==> src/rtl/bicubic_out_serializer.sv <==
// Serializes 4-pixel bicubic groups into a 1-pixel/cycle valid/ready stream with frame/row markers.
// Optional stall counter port perf_stall_cnt when BCCI_SER_PERF_EN is defined.
module bicubic_out_serializer #(
    parameter int unsigned CHANNEL_WIDTH  = 8,
    parameter int unsigned SRC_IMG_WIDTH  = 960,
    parameter int unsigned SRC_IMG_HEIGHT = 540
) (
    input  logic                     clk,
    input  logic                     rst,
    input  logic                     bcci_rsp_valid,
    output logic                     bf_rsp_ready,
    input  logic [CHANNEL_WIDTH-1:0] bcci_rsp_data1,
    input  logic [CHANNEL_WIDTH-1:0] bcci_rsp_data2,
    input  logic [CHANNEL_WIDTH-1:0] bcci_rsp_data3,
    input  logic [CHANNEL_WIDTH-1:0] bcci_rsp_data4,
    output logic                     out_valid,
    input  logic                     out_ready,
    output logic [CHANNEL_WIDTH-1:0] out_data,
    output logic                     out_user,
    output logic                     out_last,
    output logic                     frame_done
`ifdef BCCI_SER_PERF_EN
    ,
    output logic [31:0]              perf_stall_cnt
`endif
);

    localparam int unsigned GROUP_W  = 4 * CHANNEL_WIDTH;
    localparam int unsigned DST_ROWS = 4 * SRC_IMG_HEIGHT;
    localparam int unsigned GRP_W    = (SRC_IMG_WIDTH > 1) ? $clog2(SRC_IMG_WIDTH) : 1;
    localparam int unsigned ROW_W    = (DST_ROWS > 1) ? $clog2(DST_ROWS) : 1;

    logic [GROUP_W-1:0]       mem0;
    logic [GROUP_W-1:0]       mem1;
    logic                     wr_ptr;
    logic                     rd_ptr;
    logic [1:0]               count;
    logic [1:0]               sub;
    logic [GRP_W-1:0]         grp;
    logic [ROW_W-1:0]         row;
    logic                     frame_done_q;

    logic                     in_hs;
    logic                     out_hs;
    logic                     pop;
    logic                     at_last_grp;
    logic                     at_last_row;
    logic [GROUP_W-1:0]       head;
    logic [CHANNEL_WIDTH-1:0] head_pix;

    // Flow control depends only on registered occupancy and reset, never on out_ready.
    assign bf_rsp_ready = (count != 2'd2) & ~rst;
    assign out_valid    = (count != 2'd0) & ~rst;
    assign in_hs        = bcci_rsp_valid & bf_rsp_ready;
    assign out_hs       = out_valid & out_ready;
    assign pop          = out_hs & (sub == 2'd3);
    assign at_last_grp  = (grp == GRP_W'(SRC_IMG_WIDTH - 1));
    assign at_last_row  = (row == ROW_W'(DST_ROWS - 1));
    assign head         = rd_ptr ? mem1 : mem0;

    // data1 sits in the most significant slice of a stored group.
    always_comb begin
        head_pix = '0;
        case (sub)
            2'd0:    head_pix = head[3*CHANNEL_WIDTH +: CHANNEL_WIDTH];
            2'd1:    head_pix = head[2*CHANNEL_WIDTH +: CHANNEL_WIDTH];
            2'd2:    head_pix = head[1*CHANNEL_WIDTH +: CHANNEL_WIDTH];
            default: head_pix = head[0 +: CHANNEL_WIDTH];
        endcase
    end

    assign out_data   = out_valid ? head_pix : '0;
    assign out_user   = out_valid & (row == '0) & (grp == '0) & (sub == 2'd0);
    assign out_last   = out_valid & (sub == 2'd3) & at_last_grp;
    assign frame_done = frame_done_q & ~rst;

    always_ff @(posedge clk) begin
        if (rst) begin
            wr_ptr       <= 1'b0;
            rd_ptr       <= 1'b0;
            count        <= 2'd0;
            sub          <= 2'd0;
            grp          <= '0;
            row          <= '0;
            frame_done_q <= 1'b0;
        end else begin
            if (in_hs) wr_ptr <= ~wr_ptr;
            if (pop)   rd_ptr <= ~rd_ptr;
            case ({in_hs, pop})
                2'b10:   count <= count + 2'd1;
                2'b01:   count <= count - 2'd1;
                default: count <= count;
            endcase
            if (out_hs) sub <= sub + 2'd1;
            // Position counters advance once per fully emitted group.
            if (pop) begin
                if (at_last_grp) begin
                    grp <= '0;
                    row <= at_last_row ? '0 : row + ROW_W'(1);
                end else begin
                    grp <= grp + GRP_W'(1);
                end
            end
            frame_done_q <= out_hs & out_last & at_last_row;
        end
    end

    always_ff @(posedge clk) begin
        if (in_hs && !wr_ptr) mem0 <= {bcci_rsp_data1, bcci_rsp_data2, bcci_rsp_data3, bcci_rsp_data4};
        if (in_hs &&  wr_ptr) mem1 <= {bcci_rsp_data1, bcci_rsp_data2, bcci_rsp_data3, bcci_rsp_data4};
    end

`ifdef BCCI_SER_PERF_EN
    // Saturating count of cycles where a pixel waits on the sink.
    always_ff @(posedge clk) begin
        if (rst) begin
            perf_stall_cnt <= '0;
        end else if (out_valid && !out_ready && (perf_stall_cnt != 32'hFFFF_FFFF)) begin
            perf_stall_cnt <= perf_stall_cnt + 32'd1;
        end
    end
`endif

endmodule

==> config.mk <==
export PLATFORM = asap7
export DESIGN_NAME = bicubic_out_serializer
export DESIGN_NICKNAME = d
export VERILOG_FILES = /design/src/rtl/bicubic_out_serializer.sv
export SDC_FILE = /design/constraint.sdc
export NUM_CORES = 1
export LEC_CHECK = 0
export ABC_AREA = 1
export BUFFER_PORTS_ARGS = -buffer_cell BUFx2_ASAP7_75t_R
export CAP_MARGIN = 20
export CORE_AREA = 1 1 13.7 20.2
export CORNER = BC
export CTS_CLUSTER_DIAMETER = 50
export DETAILED_ROUTE_END_ITERATION = 8
export DIE_AREA = 0 0 14.7 21.2
export PLACE_DENSITY = 0.5
export SLEW_MARGIN = 20
export SYNTH_ARGS = -nofsm -noshare
export SYNTH_HDL_FRONTEND = slang
export SYNTH_SLANG_ARGS = --single-unit
export TNS_END_PERCENT = 30
==> constraint.sdc <==
# times in ps, capacitances in fF
create_clock -name clk -period 301 [get_ports clk]
set_clock_uncertainty 10 [all_clocks]
set_input_delay 45.15 -clock clk [delete_from_list [all_inputs] [get_ports clk]]
set_output_delay 45.15 -clock clk [all_outputs]
set_load 1 [all_outputs]
After elaboration in Yosys (flattened, before gate mapping)
Cells that the tools add are included.

operators by class
  add/sub/neg operators = 5
  equality and inequality tests = 8
  multiplexer cells = 6
  bitwise gates (word level) = 16
  reduce and logical (&&, ||, !) cells = 9

operators by type and width
  operator               number
  $mux 32                1
  $pmux 8 s3             1
  $and 1x1->1            13
  $add 12x1->12 const B  1
  $eq 12x12->1 const B   1
  $logic_not 12->1       1
  $mux 12                1
  $add 10x1->10 const B  1
  $eq 10x10->1 const B   1
  $logic_not 10->1       1
  $mux 10                1
  $mux 8                 1
  $eq 2x2->1 const B     3
  $add 2x1->2 const B    2
  $eq 2x1->1 const B     2
  $pmux 2 s2             1
  $reduce_bool 2->1      2
  $not 1->1              3
  $logic_and 1x1->1      2
  $logic_not 2->1        1
  $ne 2x2->1 const B     1
  $reduce_and 2->1       1
  $sub 2x1->2 const B    1
  $logic_not 1->1        1

word-level totals
  register bits = 93
  output and inout bits = 13
  logic and storage cells = 53

Longest topological paths before layout
Gate-level depths: netlist of run 1.

  depth in word-level cells = 6
  depth in mapped cells = 9
  depth with buffers taken out = 8

Least setup slack after synthesis of run 1
Ideal clock, no wire load.

  path type = reg-to-reg
  start = reg sub[0]
  end = reg row[3]
  setup time = 10.7 ps
  arrival time = 185.8 ps
  path slack = 94.6 ps
  stages on the path, launching flop included = 8
  path buffers = 1
  period minus slack after synthesis = 206.4 ps
  cell sequence = DFFHQNx1 NOR2x1 NAND3x2 INVx3 NAND2x2 BUFx6f OA21x2 NOR2x2

between the ends
  word-level cells in the longest chain between the ends = 3

ends and longest elaborated chain
  item                        line  text
  from (decl)                 38    logic [1:0] sub;
  from (signal assigned)      94    if (out_hs) sub <= sub + 2'd1;
  $eq 2x2->1                  56    assign pop = out_hs & (sub == 2'd3);
  $and 1x1->1                 56
  $reduce_and 2->1 (no line)  -
  to (signal assigned)        99    row <= at_last_row ? '0 : row + ROW_W'(1);
  to (decl)                   40    logic [ROW_W-1:0] row;

No other way between the ends.
A chain may end at the register's enable or synchronous reset.

Worst setup path in the final report of run 1
  start = reg rd_ptr
  end = out out_data[6]

between the ends
  word-level cells in the longest chain between the ends = 3

ends and longest elaborated chain
  item                    line  text
  from (decl)             36    logic rd_ptr;
  from (signal assigned)  88    if (pop) rd_ptr <= ~rd_ptr;
  $mux 32                 59    assign head = rd_ptr ? mem1 : mem0;
  $pmux 8 s3              64    case (sub)
  $mux 8                  72    assign out_data = out_valid ? head_pix : '0;
  to (decl)               18    output logic [CHANNEL_WIDTH-1:0] out_data,

No other way between the ends.

==> results.cfg, run 1 <==
[floorplanning]
boundaryPins = 49
rows = 70
core_area_um2 = 239
die_w_um = 14.7
fp.dieH_um = 21.2
start_util_pct = 29.8
die-area_um2 = 312

[final_layout]
final_cells = 799
nets = 691
areaGrowthSynthToFinish_pct = 12.4
drive_gt1_share_pct = 27.0
diodes = 0
final_area_um2 = 80.0

[setup_path]
r2r_end = row[4]$_SDFFE_PP0P_
critPathRequiredTime_ps = 246
path_class = flip-flop to output pin
cp-end-kind = output pin
r2r_cells = 7
startpoint_type = flip-flop
r2r-start = sub[1]$_SDFFE_PP0P_
rrSetupSlack_ps = 59
crit_fanout = 14
cp.arrival_ps = 233

[timing]
setup_viol = 0
holdWs_ps = 3.96
slew_headroom_pct = 73.0
fin_crit_sh_pct = 95.6
post-route-min-period_ps = 288
setup_tns_ps = 0
worstMarginPinSlew_ps = 86.3
hold_viol = 0
rsz0062_at_grt = no
slew_violations = 0
max_clock_freq_mhz = 3470

[worst_hold_path]
hp-start = rst
min_to = row[2]$_SDFFE_PP0P_
hold_class = input pin to flip-flop
holdPathStages = 2

[global_route]
grt-ovfl-total = 0
grt_pass1_vias = 4660
grtUsageTotal_pct = 5.69
grt_pass1_wl_mm = 2.26
grt_max_degree = 34

[detailed_routing]
drtPass1Iterations = 3
vias = 4686
drc = 0
vias_per_cell = 5.86
drt-initial-drc-count = 77
wl_mm = 1.42
wl_per_cell_um = 1.78
final_antenna_net_count = 0

[cts]
clock_sinks = 93
clockRootBuffer = BUFx4
cts_tree = done
clk_latency_ps = 49
cts.reportedPaths.clkPinSlew_ps = 22
cts_max_level = 3
post-cts-setup-buffers = 0
cts_buffers = 9
cts_buffer_depth = 2

[yosys]
ys_seq_area_share_pct = 38.1
syn_nets = 641
synthesis.area_um2 = 71.2
synth.distinct_cells = 28
yosys_warnings = 1
synth_seq_cells = 93
synth_area_per_cell_um2 = 0.118
synthTopCellsByArea = DFFHQNx1 38%, NOR2x1 13%, OA21x2 10%
synth_top_area_cell = DFFHQNx1
synth_top_area_share_pct = 38.1
postSynthCellCount = 605

[pwr]
fin_total_pwr_uw = 1210
power_density_nw_per_um2 = 15200
ir_drop_v = 0.00369
p_leak_uw = 0.0475

[placed_design]
place_congestion = 0.538
post_dp_cell_area_um2 = 77.4
dp.cells = 781
io_buffers = 48
dp_hpwl_mm = 1.06

[run]
drv_cap = 0

[outcome]
status = finished clean
==> Yosys cell counts, drive strengths merged <==
cell,number
INV,121
NOR2,104
DFFHQN,93
OA21,73
AO21,68
NAND2,43
BUF,23
AOI21,22
AND3,14
OAI21,13
AND4,7
XOR2,6
AND2,5
NAND3,5
NOR3,4
OR2,2
OAI22,1
XNOR2,1
==> power breakdown <==
group / leakage, uW / total, uW / switching [uW] / internal [uW]
Sequential: 0.0148 / 627 / 27.8 / 599
Combinational: 0.0308 / 236 / 123 / 113
Clock: 0.00192 / 349 / 178 / 171
Total: 0.0475 / 1210 / 329 / 884
==> cells by family (layout without fill, tap and decap cells) <==
group,count (synthesis),in the layout,synth area share [%]
simple gates,184,184,24.3
xor+xnor,7,7,1.58
flops,93,93,38.1
compound gates,177,177,24.8
buf+inv,144,198,11.3
==> placed cells by master, fill, tap and decap left out, drive strengths merged, types with 6 or more instances in the layout <==
cell type,count
AO21,68
AOI21,22
OAI21,13
AND4,7
DFFHQN,93
XOR2,6
NOR2,104
INV,124
NAND2,43
BUF,73
AND3,14
OA21,73
==> metrics by stage <==
step / worst slack (ps) / util (%)
6_report: 13.1 / 33.5
5_1_grt: 2.65 / 33.5
4_1_cts: 6.59 / 33.5
3_5_place_dp: 51.6 / 32.4
3_3_place_gp: 54.5 / 32.4
2_1_floorplan: 94.6 / -
==> repair_timing <==
action,CTS,global route
hold endpoints to repair,3,2
gates resized for setup,0,1
endpoints found under the setup margin,0,1
hold buffers,2,1
==> worst max-delay path, stage by stage (launching register included) <==
cell	delay, ps
DFFHQNx1	40
INVx1	37
BUFx6f	27
OAI21x1	8
AO21x1	19
NAND2x1	10
NOR2x1	10
AOI21x1	11
BUFx2	18
==> worst max path at each step <==
stage / from / slack [ps] / to / depth (start not counted)
final: rd_ptr$_SDFFE_PP0P_ / 13 / out_data[6] / 8
after global routing: rd_ptr$_SDFFE_PP0P_ / 3 / out_data[6] / 8
after CTS: sub[0]$_SDFFE_PP0P_ / 7 / out_data[6] / 8
after detailed placement: rst / 52 / out_data[7] / 5
after global placement: rst / 55 / out_data[6] / 5
after floorplan: sub[0]$_SDFFE_PP0P_ / 95 / row[3]$_SDFFE_PP0P_ / 7
==> state kept, by name (all words and copies together), names as in the netlist <==
register and count:
mem0 32, sub 2, grp 10, mem1 32, count 2, rd_ptr 1
wr_ptr 1, frame_done_q 1, row 12
==> layer usage <==
metal / wire length, um / global-route usage (%) / vias to the layer above
M1: - / - / 1987
M4: 75 / 1.39 / 30
M6: 0 / 0 / 0
M3: 718 / 11.8 / 148
M5: 37 / 1.89 / 0
M7: 0 / 0 / -
M2: 588 / 12.6 / 2521
==> layout make-up <==
| class | instances | area (um2) |
|---|---|---|
| inverter | 121 | 5.41 |
| sequential | 93 | 27.1 |
| clock inverter | 4 | 0.612 |
| tap | 140 | 4.08 |
| fill | 1179 | 159 |
| multi-input combinational | 368 | 36.1 |
| clock buffer | 11 | 1.79 |
| timing repair buffer | 62 | 4.91 |
(Power assumes the default switching activity.)
==> run 2: changes to the inputs <==
==> constraint.sdc (replaced) <==
# times in ps, capacitances in fF
create_clock -name clk -period 301 [get_ports clk]
set_clock_uncertainty 10 [all_clocks]
set_input_delay 60.2 -clock clk [delete_from_list [all_inputs] [get_ports clk]]
set_output_delay 60.2 -clock clk [all_outputs]
set_load 1 [all_outputs]
==> results.cfg, run 2 (synthesized netlist as in run 1, its figures left out) <==
[timing]
setup_tns_ps = 0
setup_viol = 0
worstMarginPinSlew_ps = 70.1
post-route-min-period_ps = 291
slew_headroom_pct = 78.1
rsz0062_at_grt = no
hold_viol = 0
slew_violations = 0
fin_crit_sh_pct = 96.8
max_clock_freq_mhz = 3430

[final_layout]
nets = 695
areaGrowthSynthToFinish_pct = 13.4
post-route-util_pct = 33.8
final_cell_mix = 116 x INVx1, 99 x NOR2x1, 91 x DFFHQNx1
drive_gt1_share_pct = 28.2
layout_commonest_cell = INVx1
reg_top3 = mem0 (32), mem1 (32), row (12)
fillers = 1171
final_area_um2 = 80.7
diodes = 0

[worst_hold_path]
min_to = mem1[14]$_DFFE_PP_
hp-start = bcci_rsp_data3[6]
hold_class = input pin to flip-flop
holdPathStages = 2

[pwr]
p_switching_uw = 340
switching_share_pct = 28.5
pwr-share-clk_pct = 27.2
seqPwrFrac_pct = 52.6
power_density_nw_per_um2 = 14800
internal_power_uw = 851
p_leak_uw = 0.0485
ir_drop_v = 0.00303
combPwrFrac_pct = 20.1

[detailed_routing]
wl_per_cell_um = 1.79
drt-initial-drc-count = 53
drc = 0
drtPass1Iterations = 4
final_antenna_net_count = 0
vias_per_cell = 5.93
vias = 4767
wl_mm = 1.44

[cts]
clk_latency_ps = 50
clock_sinks = 93
cts_max_level = 3
cts_tree = done
cts_buffer_depth = 2
cts.reportedPaths.clkPinSlew_ps = 22
clockRootBuffer = BUFx4
cts_buffers = 9

[setup_path]
rrSetupSlack_ps = 76
cp.arrival_ps = 221
critPathRequiredTime_ps = 231
r2r-start = grp[0]$_SDFFE_PP0P_
path_class = flip-flop to output pin
r2r_end = row[4]$_SDFFE_PP0P_
startpoint_type = flip-flop
r2r_cells = 7
crit_fanout = 8
cp-end-kind = output pin

[floorplanning]
boundaryPins = 49
rows = 70
core_area_um2 = 239
start_util_pct = 29.8
die-area_um2 = 312
die_w_um = 14.7
fp.dieH_um = 21.2

[global_route]
grt_util_m3_pct = 12.2
m4_usage_pct = 1.44
grt_pass1_vias = 4633
grt-ovfl-total = 0
grt_max_degree = 34
grtUsageTotal_pct = 5.79
use_m2_pct = 12.4
grt_pass1_wl_mm = 2.28
busiest_layer = M2

[outcome]
status = finished clean

[placed_design]
place_congestion = 0.538
post_dp_cell_area_um2 = 77.8
io_buffers = 48
dp_hpwl_mm = 1.07

[run]
drv_cap = 0
run 2: cell count changes in the layout (fill, tap and decap cells not counted), sizes merged:
cell     delta
BUF         +4
CKINVDC     +1
run 2: stage by stage:
step           setup slack, ps  cells  hold slack [ps]  total power (uW)
2_1_floorplan             73.0    605             27.6               849
3_3_place_gp              43.3    785             29.4               882
3_5_place_dp              42.4    785             29.2               884
4_1_cts                 -0.629    801             12.3              1200
5_1_grt                  0.532    804             10.6              1230
6_report                  9.60    804             14.5              1190
run 2: critical path, cell delays in order, from the launching register on:
cell and delay (ps):
DFFHQNx2 53, INVx1 17, NOR2x2 20, OAI21x1 12, AO21x1 19, NAND2x1 11, NOR2x1 10, AOI21x1 11
BUFx2 16
run 2: worst max-delay path by stage:
| stage | start | endpoint | slack (ps) | depth (start not counted) |
|---|---|---|---|---|
| after floorplan | rst | out_data[0] | 73 | 4 |
| after global placement | rst | out_data[0] | 43 | 6 |
| final | sub[1]$_SDFFE_PP0P_ | out_data[6] | 10 | 8 |
| after detailed placement | rst | out_data[5] | 42 | 6 |
| after global routing | sub[1]$_SDFFE_PP0P_ | out_data[6] | 0.5 | 8 |
| after CTS | sub[0]$_SDFFE_PP0P_ | out_data[2] | -0.6 | 6 |
run 2: layout make-up:
| class | count | area [um2] | share of cell area, % |
|---|---|---|---|
| flip-flops and latches | 93 | 27.1 | 33.6 |
| multi-input cells | 368 | 36.2 | 44.9 |
| clock inverters | 5 | 0.991 | 1.23 |
| inverters | 121 | 5.41 | 6.70 |
| repair buffers | 66 | 5.42 | 6.72 |
| clock buffers | 11 | 1.43 | 1.77 |
| well taps | 140 | 4.08 | 5.06 |
run 2: power groups by stage:
stage / clock network [uW] / logic, uW / registers, uW
final: 324 / 240 / 627
after global routing: 345 / 253 / 631
after CTS: 330 / 240 / 628
after detailed placement: 0 / 237 / 647
after global placement: 0 / 236 / 646
after floorplan: 0 / 205 / 644
run 2: repair_timing:
action,in CTS,in global routing
setup endpoints to repair,7,8
setup buffers,0,3
hold buffers,0,0
resized for setup,1,4
run 2: per-layer routing:
layer / share of wire, % / routed length (um) / up-vias
M7: 0 / 0 / -
M1: - / - / 1996
M5: 3.2 / 46 / 0
M3: 51 / 736 / 139
M6: 0 / 0 / 0
M2: 41 / 585 / 2597
M4: 5.2 / 75 / 35
==> run 3: changes to the inputs <==
- CORE_AREA: 1 1 13.7 20.2 -> 1 1 12 17.7
- DIE_AREA: 0 0 14.7 21.2 -> 0 0 13 18.7
- PLACE_DENSITY: 0.5 -> 0.61
==> results.cfg, run 3 (synthesized netlist as in run 1, its figures left out) <==
[setup_path]
cpMaxStageDelayCell = DFFHQNx2
cp-end-kind = output pin
r2r_end = row[0]$_SDFFE_PP0P_
cpPeakStageDelay_ps = 56
crit_fanout = 8
path_delay_family = flip-flops
cp.arrival_ps = 221
r2r_cells = 7
rrSetupSlack_ps = 70
critPathRequiredTime_ps = 231
startpoint_type = flip-flop
crit_buf_inv = 2
crit_chain = INVx1 -> NOR2x2 -> OAI21x1 -> AO21x1 -> NAND2x1 -> NOR2x1 -> AOI21x1 -> BUFx2
r2r-start = grp[0]$_SDFFE_PP0P_
path_class = flip-flop to output pin

[pwr]
power_density_nw_per_um2 = 14600
p_switching_uw = 335
seqPwrFrac_pct = 54.0
internal_power_uw = 826
pwr-share-clk_pct = 25.5
combPwrFrac_pct = 20.5
switching_share_pct = 28.9
ir_drop_v = 0.00659
p_leak_uw = 0.0474

[run]
drv_cap = 0

[final_layout]
final_cell_mix = 116 x INVx1, 99 x NOR2x1, 91 x DFFHQNx1
reg_top3 = mem0 (32), mem1 (32), row (12)
multiInputGateArea_um2 = 36.2
nets = 690
layout_commonest_cell = INVx1
post-route-util_pct = 44.0
fillers = 957
drive_gt1_share_pct = 27.6
diodes = 0
ff_latch_area_um2 = 27.1
areaGrowthSynthToFinish_pct = 11.7
final_cells = 781

[timing]
holdWs_ps = 14.6
setup_viol = 0
max_clock_freq_mhz = 3430
slew_violations = 0
fin_crit_sh_pct = 96.8
setup_ws_ps = 9.68
slew_headroom_pct = 78.8
post-route-min-period_ps = 291
setup_tns_ps = 0
hold_viol = 0
worstMarginPinSlew_ps = 67.8

[outcome]
status = finished clean

[global_route]
grt_util_m3_pct = 15.0
grt_pass1_vias = 4769
grt-ovfl-total = 0
grt_pass1_wl_mm = 2.16
use_m2_pct = 14.7
grtUsageTotal_pct = 6.95
busiest_layer = M3
grt_max_degree = 34
m4_usage_pct = 2.18

[placed_design]
io_buffers = 48
dp_slack_ps = 50.0
place_congestion = 0.514
dp_hpwl_mm = 1.01
dp.cells = 765

[floorplanning]
die_w_um = 13
core_area_um2 = 181
start_util_pct = 39.4
die-area_um2 = 243
rows = 61
boundaryPins = 49
fp.dieH_um = 18.7

[cts]
post-cts-setup-buffers = 0
cts_tree = done
cts_buffers = 9
cts_max_level = 3
clockRootBuffer = BUFx4
cts_buffer_depth = 2
cts.reportedPaths.clkPinSlew_ps = 22
clk_latency_ps = 50
clock_sinks = 93

[worst_hold_path]
holdPathStages = 2
min_to = mem0[6]$_DFFE_PP_
hp-start = bcci_rsp_data4[6]
hold_class = input pin to flip-flop

[detailed_routing]
wl_m2_um = 522
vias_per_cell = 5.94
final_antenna_net_count = 0
vias = 4638
drc = 0
wl_per_cell_um = 1.70
wl_mm = 1.33
drt-initial-drc-count = 54
wl_m3_um = 685
drtPass1Iterations = 4
wl_m4_um = 86
==> run 3: power by group through the flow <==
| stage | logic, uW | clock network, uW | registers (uW) |
|---|---|---|---|
| finish | 238 | 296 | 627 |
| global placement | 234 | 0 | 646 |
| global route | 252 | 313 | 631 |
| CTS | 239 | 300 | 627 |
| floorplan | 205 | 0 | 644 |
| detailed placement | 237 | 0 | 647 |
==> run 3: layout make-up <==
type	count	share of cell area, %
multi-input cells	368	45.6
repair buffers	61	6.20
inverters	121	6.80
clock inverters	6	1.34
clock buffers	10	1.45
well taps	122	4.48
flip-flops and latches	93	34.2
==> run 3: timing repair <==
| item | in CTS | in global routing |
|---|---|---|
| hold endpoints to repair | 0 | 0 |
| setup endpoints to repair | 2 | 8 |
| cloned | 0 | 0 |
| hold buffers | 0 | 0 |
| resized for setup | 1 | 4 |
| pin swaps | 0 | 0 |
==> run 3: worst register-to-register path: stages, from the launching register on <==
cell      delay (ps)
DFFHQNx1          51
NOR2x1            24
NAND2x1           25
NOR3x1            30
NAND2x2           35
INVx2             28
NAND2x1           17
OAI21x1           10
==> run 3: worst max-delay path by stage <==
stage	cells past startpoint	to	from	slack [ps]
finish	8	out_data[6]	sub[0]$_SDFFE_PP0P_	10
global route	8	out_data[6]	sub[0]$_SDFFE_PP0P_	-0.1
CTS	8	out_data[6]	sub[1]$_SDFFE_PP0P_	1
detailed placement	6	out_data[0]	rst	50
global placement	6	out_data[5]	rst	53
floorplan	4	out_data[0]	rst	73
==> run 3: metrics by stage <==
stage	power, uW	area [um2]
global placement	881	77.1
floorplan	849	71.2
CTS	1170	79.3
global route	1200	79.5
finish	1160	79.5
detailed placement	883	77.1
==> run 3: routing by layer <==
layer | up-vias | part of all wire [%]
M7 | - | 0
M6 | 0 | 0
M5 | 0 | 2.3
M4 | 28 | 6.5
M3 | 142 | 52
M2 | 2482 | 39
M1 | 1986 | -
